$ cat src/rtl/shared_res_pkg.sv
// Shared types for the two-requester resource scheduler: requester id and the
// per-issue tag that travels through the in-flight FIFO.
package shared_res_pkg;

    localparam int N_REQ = 2;

    typedef logic [0:0] req_id_t;

    typedef struct packed {
        req_id_t id;
        logic    kill;
    } sched_tag_t;

    function automatic sched_tag_t make_tag(input req_id_t id);
        sched_tag_t t;
        t.id   = id;
        t.kill = 1'b0;
        return t;
    endfunction

endpackage

$ cat src/rtl/sched_tag_fifo.sv
// Circular FIFO of issue tags, one entry per op in flight. A per-requester kill
// broadcast marks every stored entry of that requester as dead.
module sched_tag_fifo
    import shared_res_pkg::*;
#(
    parameter int DEPTH = 4
) (
    input  logic             clk,
    input  logic             reset,
    input  logic             push,
    input  sched_tag_t       push_tag,
    input  logic             pop,
    input  logic [N_REQ-1:0] kill_en,
    output sched_tag_t       head,
    output logic             full,
    output logic             empty
);

    localparam int PTR_W = (DEPTH > 1) ? $clog2(DEPTH) : 1;
    localparam int CNT_W = $clog2(DEPTH + 1);
    localparam logic [PTR_W-1:0] LAST  = PTR_W'(DEPTH - 1);
    localparam logic [CNT_W-1:0] FILL  = CNT_W'(DEPTH);

    logic [PTR_W-1:0] rd_ptr;
    logic [PTR_W-1:0] wr_ptr;
    logic [CNT_W-1:0] count;
    sched_tag_t       mem [DEPTH];

    logic push_ok;
    logic pop_ok;

    function automatic logic [PTR_W-1:0] bump(input logic [PTR_W-1:0] p);
        return (p == LAST) ? '0 : p + 1'b1;
    endfunction

    assign full    = (count == FILL);
    assign empty   = (count == '0);
    assign push_ok = push & ~full;
    assign pop_ok  = pop & ~empty;
    assign head    = mem[rd_ptr];

    always_ff @(posedge clk or negedge reset) begin
        if (!reset) begin
            rd_ptr <= '0;
            wr_ptr <= '0;
            count  <= '0;
        end else begin
            if (push_ok) wr_ptr <= bump(wr_ptr);
            if (pop_ok)  rd_ptr <= bump(rd_ptr);
            case ({push_ok, pop_ok})
                2'b10:   count <= count + 1'b1;
                2'b01:   count <= count - 1'b1;
                default: count <= count;
            endcase
        end
    end

    // Kill marks may land on stale slots too; those are rewritten before they are ever read.
    always_ff @(posedge clk) begin
        for (int i = 0; i < DEPTH; i++) begin
            if (kill_en[mem[i].id]) mem[i].kill <= 1'b1;
        end
        if (push_ok) mem[wr_ptr] <= push_tag;
    end

endmodule

$ cat src/rtl/shared_resource_scheduler.sv
// Round-robin issue scheduler for one pipelined shared resource and two requesters,
// with credit-bounded issue and tag-based steering of results back to their owner.
module shared_resource_scheduler
    import shared_res_pkg::*;
#(
    parameter int MAX_OUTSTANDING = 4
) (
    input  logic             clk,
    input  logic             reset,
    input  logic [N_REQ-1:0] req,
    input  logic [N_REQ-1:0] flush,
    output logic [N_REQ-1:0] grant,
    output logic [N_REQ-1:0] stall,
    output logic             sel,
    output logic             res_in_valid,
    input  logic             res_out_valid,
    output logic [N_REQ-1:0] rsp_valid,
    output logic             busy,
    output logic             err_underflow
);

    localparam int CNT_W = $clog2(MAX_OUTSTANDING + 1);
    localparam logic [CNT_W-1:0] CREDIT_MAX = CNT_W'(MAX_OUTSTANDING);

    logic             prio;
    logic [CNT_W-1:0] credits;
    logic             err_q;

    logic [N_REQ-1:0] elig;
    logic [N_REQ-1:0] grant_raw;
    logic [N_REQ-1:0] rsp_raw;
    logic             can_issue;
    logic             issue;
    logic             pop;

    sched_tag_t       head;
    logic             fifo_full;
    logic             fifo_empty;

    assign elig      = req & ~flush;
    // Full FIFO already implies zero credits; the extra term keeps the FIFO safe on its own.
    assign can_issue = (credits != '0) & ~fifo_full;
    assign issue     = |grant_raw;
    assign pop       = res_out_valid & ~fifo_empty;

    always_comb begin
        grant_raw = '0;
        if (can_issue) begin
            if (&elig) grant_raw[prio] = 1'b1;
            else       grant_raw       = elig;
        end
    end

    always_comb begin
        rsp_raw = '0;
        if (pop) rsp_raw[head.id] = ~head.kill & ~flush[head.id];
    end

    always_ff @(posedge clk or negedge reset) begin
        if (!reset) begin
            prio    <= 1'b0;
            credits <= CREDIT_MAX;
            err_q   <= 1'b0;
        end else begin
            // Priority passes to whichever requester was not granted.
            if (issue) prio <= grant_raw[0];
            case ({issue, pop})
                2'b10:   credits <= credits - 1'b1;
                2'b01:   credits <= credits + 1'b1;
                default: credits <= credits;
            endcase
            if (res_out_valid & fifo_empty) err_q <= 1'b1;
        end
    end

    sched_tag_fifo #(
        .DEPTH    (MAX_OUTSTANDING)
    ) u_tag_fifo (
        .clk      (clk),
        .reset    (reset),
        .push     (issue),
        .push_tag (make_tag(req_id_t'(grant_raw[1]))),
        .pop      (pop),
        .kill_en  (flush),
        .head     (head),
        .full     (fifo_full),
        .empty    (fifo_empty)
    );

    assign grant         = reset ? grant_raw : '0;
    assign stall         = reset ? (elig & ~grant_raw) : '0;
    assign sel           = reset & grant_raw[1];
    assign res_in_valid  = reset & issue;
    assign rsp_valid     = reset ? rsp_raw : '0;
    assign busy          = reset & (credits != CREDIT_MAX);
    assign err_underflow = reset & err_q;

endmodule

$ cat config.mk
export PLATFORM = ihp-sg13g2
export DESIGN_NAME = shared_resource_scheduler
export DESIGN_NICKNAME = d
export VERILOG_FILES = /design/src/rtl/shared_res_pkg.sv /design/src/rtl/sched_tag_fifo.sv /design/src/rtl/shared_resource_scheduler.sv
export SDC_FILE = /design/constraint.sdc
export NUM_CORES = 1
export LEC_CHECK = 0
export ABC_AREA = 1
export BUFFER_PORTS_ARGS = -buffer_cell sg13g2_buf_4
export CORE_MARGIN = 18
export CORE_UTILIZATION = 55
export CTS_CLUSTER_DIAMETER = 200
export DETAILED_ROUTE_END_ITERATION = 16
export HOLD_SLACK_MARGIN = 0.08
export PLACE_DENSITY = 0.77
export SLEW_MARGIN = 20
export SYNTH_ARGS = -nofsm -noshare
export SYNTH_HDL_FRONTEND = slang
export SYNTH_HIERARCHICAL = 1
export SYNTH_SLANG_ARGS = --single-unit
$ cat constraint.sdc
create_clock -name clk -period 1.4 [get_ports clk]
set_input_delay 0.21 -clock clk [delete_from_list [all_inputs] [get_ports clk]]
set_output_delay 0.21 -clock clk [all_outputs]
set_load 0.005 [all_outputs]
# Yosys cells after proc, flatten, opt, wreduce, memory -nomap -nowiden
# Memories as Yosys holds them, arrays and structs flattened.
# Cells that the tools add are included.
# word_totals
n_memories,1
reg_bits,12
inputBits,7
latch_bits,0
ram_bits,8
elab_cells,90
out_inout_bits,10
rom_bits,0
# op_classes
shift,0
n_reduce_logical,8
eq_ne,8
multipliers,0
div_mod_pow,0
n_mux,34
magnitude_cmp,8
addsub,6
bitwise_logic,19
# memory_table
name,depth,width,rd,rd_clocked_by_memory_dff,write_ports,line,rtl
u_tag_fifo.mem,4,2,5,0,5,sched_tag_fifo.sv:27,sched_tag_t mem [DEPTH];
# ops
op,count
1-bit 2-to-1 mux,22
2-bit 2-to-1 mux,8
1-bit by 2-bit less-than comparator with 1-bit output (second input constant),6
3-bit one-hot mux with 2 select lines,2
1-bit AND,10
2-bit equality test (second input constant),4
3-bit by 1-bit adder with 3-bit output (second input constant),2
2-bit AND,3
3-bit by 1-bit subtractor with 3-bit output (second input constant),2
2-bit by 1-bit adder with 2-bit output (second input constant),2
2-bit by 1-bit equality test with 1-bit output (second input constant),2
1-bit inverter,4
2-bit inverter,2
2-bit nonzero test,2
3-bit equality test (second input constant),1
3-bit logical NOT,1
3-bit inequality test (second input constant),1
3-bit nonzero test,1
1-bit demux with 1-bit select,2
1-bit greater-or-equal comparator (second input constant),2
1-bit logical AND,2
2-bit AND reduction,1
2-bit OR reduction,1

# Logic depth before layout (Yosys ltp)
# depth
word_depth,10
depth_mapped,10
ltp_nobuf,10

# Cells and area by module
# The synthesis kept the hierarchy.
# modules_own_cells
module,area_per_inst_um2,instances,cells_per_inst,seq_area_each_um2
sched_tag_fifo,1427.9,1,94,734.8
shared_resource_scheduler,727.6,1,59,244.9

# Least setup slack after synthesis
# Ideal clock, no wire load.
# synth_path
kind,register to register
startpoint,reg u_tag_fifo.count[0]
endpoint,mem u_tag_fifo/mem[0][1] (netlist name)
stages_incl_launch_ff,10
arrival_ps,1022
required_time_ps,1268
n_path_buf,0
path_slack_ps,247
period_less_slack_ps,1153
cell_sequence,dfrbpq_1 nor2_2 nand2_2 inv_1 nand2b_2 a21oi_1 inv_1 a21oi_2 nand3_1 o21ai_1
# synth_lines
item,line,rtl
start: declaration,sched_tag_fifo.sv:26,logic [CNT_W-1:0] count;
start signal: assignment,sched_tag_fifo.sv:51,2'b10: count <= count + 1'b1;
start signal: assignment,sched_tag_fifo.sv:52,2'b01: count <= count - 1'b1;
start signal: assignment,sched_tag_fifo.sv:53,default: count <= count;
end: declaration,sched_tag_fifo.sv:27,

# Worst setup path after layout
# layout_path
startpoint,reg u_tag_fifo.count[2]
endpoint,out rsp_valid[0]
# layout_between
elab_chain_cells,5
# layout_rtl
item,line,rtl
3-bit logical NOT,sched_tag_fifo.sv:37,assign empty = (count == '0);
net fifo_empty,shared_resource_scheduler.sv:38,logic fifo_empty;
1-bit inverter,shared_resource_scheduler.sv:44,assign pop = res_out_valid & ~fifo_empty;
1-bit AND,shared_resource_scheduler.sv:44,
net pop,shared_resource_scheduler.sv:34,logic pop;
2-bit 2-to-1 mux,shared_resource_scheduler.sv:56,if (pop) rsp_raw[head.id] = ~head.kill & ~flush[head.id];
2-bit 2-to-1 mux,shared_resource_scheduler.sv:94,assign rsp_valid = reset ? rsp_raw : '0;
end: declaration,shared_resource_scheduler.sv:17,"output logic [N_REQ-1:0] rsp_valid,"
# The timed path passes the listed nets, and every way through them passes these cells.

==> run_results.csv <==
group,metric,value,unit
outcome,status,"complete, no violations",
clock_tree,path_clk_slew,0.07,ns
sta,max_freq,0.7396,GHz
worst_setup_path,critPathCaptureType,"primary output",
clock_tree,clockRootBuffer,"buf_2",
logic_synthesis,ys_types,24,
global_route,antenna_found_initial,0,
finish,instances_no_fill,188,
logic_synthesis,seq_area_frac_synth,0.4546,
floorplan,io_pins,17,
finish,layout-drive-gt1-share,0.2500,
sta,min_period_over_period,0.9658,
global_route,overflow,0,
worst_setup_path,cp_data_required_time,1.19,ns
floorplan,initial_core_util,0.5756,
floorplan,row_count,16,
clock_tree,clkLatencyLatePin,0.20,ns
logic_synthesis,synth_top_area_share,0.4546,
sta,tightestPinTransition,0.1980,ns
worst_setup_path,worst_setup_path_start_kind,"register",
flow_run,max-cap-violations,0,
detailed_routing,drc,0,
power_and_ir_drop,powerDensity,882.3,mW/mm2
finish,syn2layout_area_growth,18.35,%
detailed_routing,wl_per_cell,19.93,um
floorplan,die_w,98.60,um
sta,min_period,1.352,ns
floorplan,core,0.003745,mm2
clock_tree,htree_levels,2,
global_route,grt_pass1_wl,5688,um
logic_synthesis,synth_most_common_cell,"inv_1",
clock_tree,postCtsHoldBufs,0,
global_route,grt_pass1_vias,1027,
worst_setup_path,reg2reg_setup_slack,0.18,ns
logic_synthesis,ys_ff_latch,20,
sta,drv_fanout,0,
floorplan,die-height,98.60,um
sta,setup-violations-final,0,
detailed_routing,wl,3747,um
logic_synthesis,ys_top_cells_by_count,"inv_1 (24), nand2_1 (22), dfrbpq_1 (20)",
power_and_ir_drop,irDropWorstVdd,0.01754,V
detailed_routing,via_count,1058,
placed_design,dp_slack,0.08113,ns
logic_synthesis,syn-cell-area,0.002156,mm2
clock_tree,tritoncts,"built",
sta,max_slew_margin,0.9210,
hold_path,hold_path.class,"input port to asynchronous set/reset pin",
power_and_ir_drop,p_leak,88.88,nW
worst_setup_path,crit_type,"register to primary output",
sta,setup_ws,0.04784,ns
global_route,grt_max_degree,9,
sta,grt_setup_unrepaired,"yes",
detailed_routing,drt_iter0_markers,46,
worst_setup_path,cp.arrival,1.14,ns
clock_tree,clock_sinks,20,
logic_synthesis,avgSynthCellArea,14.09,um2
placed_design,numPortBuffers,16,
detailed_routing,ant_nets,0,
detailed_routing,dr.pass1.iters,4,
worst_setup_path,crit_path_max_fanout,4,
clock_tree,clock_tree.buffer_depth,2,
logic_synthesis,ys.flop_type,"dfrbpq_1",
global_route,grtUsageTotal,0.05626,
finish,num_antenna_cells,0,
logic_synthesis,yosysWarningCount,4,
floorplan,taps,0,
placed_design,dpl.hpwl,2868,um
sta,finalHoldViolCount,0,
logic_synthesis,synth.area.top_cells,"dfrbpq_1 (45%), nand2_1 (7.4%), inv_1 (6.1%)",
logic_synthesis,yosysTopAreaCell,"dfrbpq_1",
finish,final_nets,197,
detailed_routing,vias_per_cell,5.628,
sta,clock_skew,0.009524,ns
floorplan,dieArea,0.009722,mm2
placed_design,place_inst,177,
logic_synthesis,netlist_instances,153,
sta,slew_viol_final,0,
clock_tree,cts_buffers,5,
placed_design,gp_congestion,0.4462,
[flip-flops by register name (all words and copies together), names as in the netlist]
signal             flops
credits                3
err_q                  1
prio                   1
u_tag_fifo/count       3
u_tag_fifo/mem         8
u_tag_fifo/rd_ptr      2
u_tag_fifo/wr_ptr      2
[through the flow]
| step | TNS, ns | hold WS [ns] | power [mW] | cell area [um2] | util |
|---|---|---|---|---|---|
| 2_1_floorplan | 0 | 0.2605 | 1.827 | 2206 | - |
| 3_3_place_gp | 0 | 0.2727 | 2.000 | 2446 | 0.6531 |
| 3_5_place_dp | 0 | 0.2841 | 2.029 | 2446 | 0.6531 |
| 4_1_cts | 0 | 0.1985 | 2.224 | 2491 | 0.6652 |
| 5_1_grt | -0.1636 | 0.1755 | 2.402 | 2551 | 0.6812 |
| 6_report | 0 | 0.2036 | 2.251 | 2551 | 0.6812 |
[layout by cell type, fill, tap and decap left out, types with 8 or more instances in the layout]
| cell | count |
|---|---|
| tiehi | 8 |
| o21ai_1 | 14 |
| nand2_2 | 11 |
| buf_1 | 8 |
| nand2_1 | 22 |
| nor2_2 | 9 |
| a21oi_1 | 11 |
| dfrbpq_1 | 20 |
| inv_1 | 24 |
| buf_4 | 16 |
| nand3_1 | 10 |
[worst max-delay path, cell delays in order (launching register included)]
cell and delay [ns]:
dfrbpq_1 0.23, inv_1 0.10, nand2_2 0.06, inv_1 0.05, nor2_2 0.12, nand3b_1 0.13
nor3_1 0.12, buf_4 0.13
[what timing repair did]
action                                 in CTS  in global routing
setup endpoints to repair                   0                  9
endpoints found under the hold margin       0                  0
gates resized for setup                     0                  2
setup buffers                               0                  6
[cell type report]
type                            count  area (um2)
Tie cell                            9       65.32
Clock buffer                        5       45.36
Timing Repair Buffer               24       290.3
Multi-Input combinational cell    104        1025
Fill cell                         187        1194
Sequential cell                    20       979.8
Inverter                           26       145.2
[logic make-up (layout without fill, tap and decap cells)]
group / count (synthesis) / in the layout / synth area share
buffers and inverters: 27 / 55 / 0.07071
AOI/OAI and AO/OA: 30 / 30 / 0.1321
DFF: 20 / 20 / 0.4546
xor gates and xnor gates: 8 / 8 / 0.05387
other: 2 / 9 / 0.006734
muxes: 1 / 1 / 0.008418
and+or+nand+nor: 65 / 65 / 0.2736
[routing by layer]
layer	global-route usage	wire length, um	up-vias
Metal1	-	-	565
Metal3	0.09126	1650	17
Metal4	0.003623	110	2
Metal2	0.1361	1971	474
Metal5	0	14	-
[report_power, final]
| part | total [mW] | switching [mW] | internal (mW) |
|---|---|---|---|
| clock | 0.194 | 0.122 | 0.0712 |
| combinational | 0.776 | 0.438 | 0.338 |
| sequential | 1.28 | 0.141 | 1.14 |
[path summary, 6_finish.rpt]
path,start,endpoint,cells after the start
worst min-delay path,reset,u_tag_fifo/rd_ptr[0]$_DFFE_PN0P_,1
min in group clk,res_out_valid,err_q$_DFFE_PN0P_,2
worst max register to register,u_tag_fifo/count[0]$_DFFE_PN0P_,u_tag_fifo/mem[2][1]$_DFFE_PP_,9
worst min register to register,u_tag_fifo/wr_ptr[0]$_DFFE_PN0P_,u_tag_fifo/wr_ptr[0]$_DFFE_PN0P_,1
worst max-delay path,u_tag_fifo/count[2]$_DFFE_PN0P_,rsp_valid[0],7
max in group asynchronous,reset,credits[0]$_DFFE_PN0P_,3
Power figures use the tool's default switching activity.
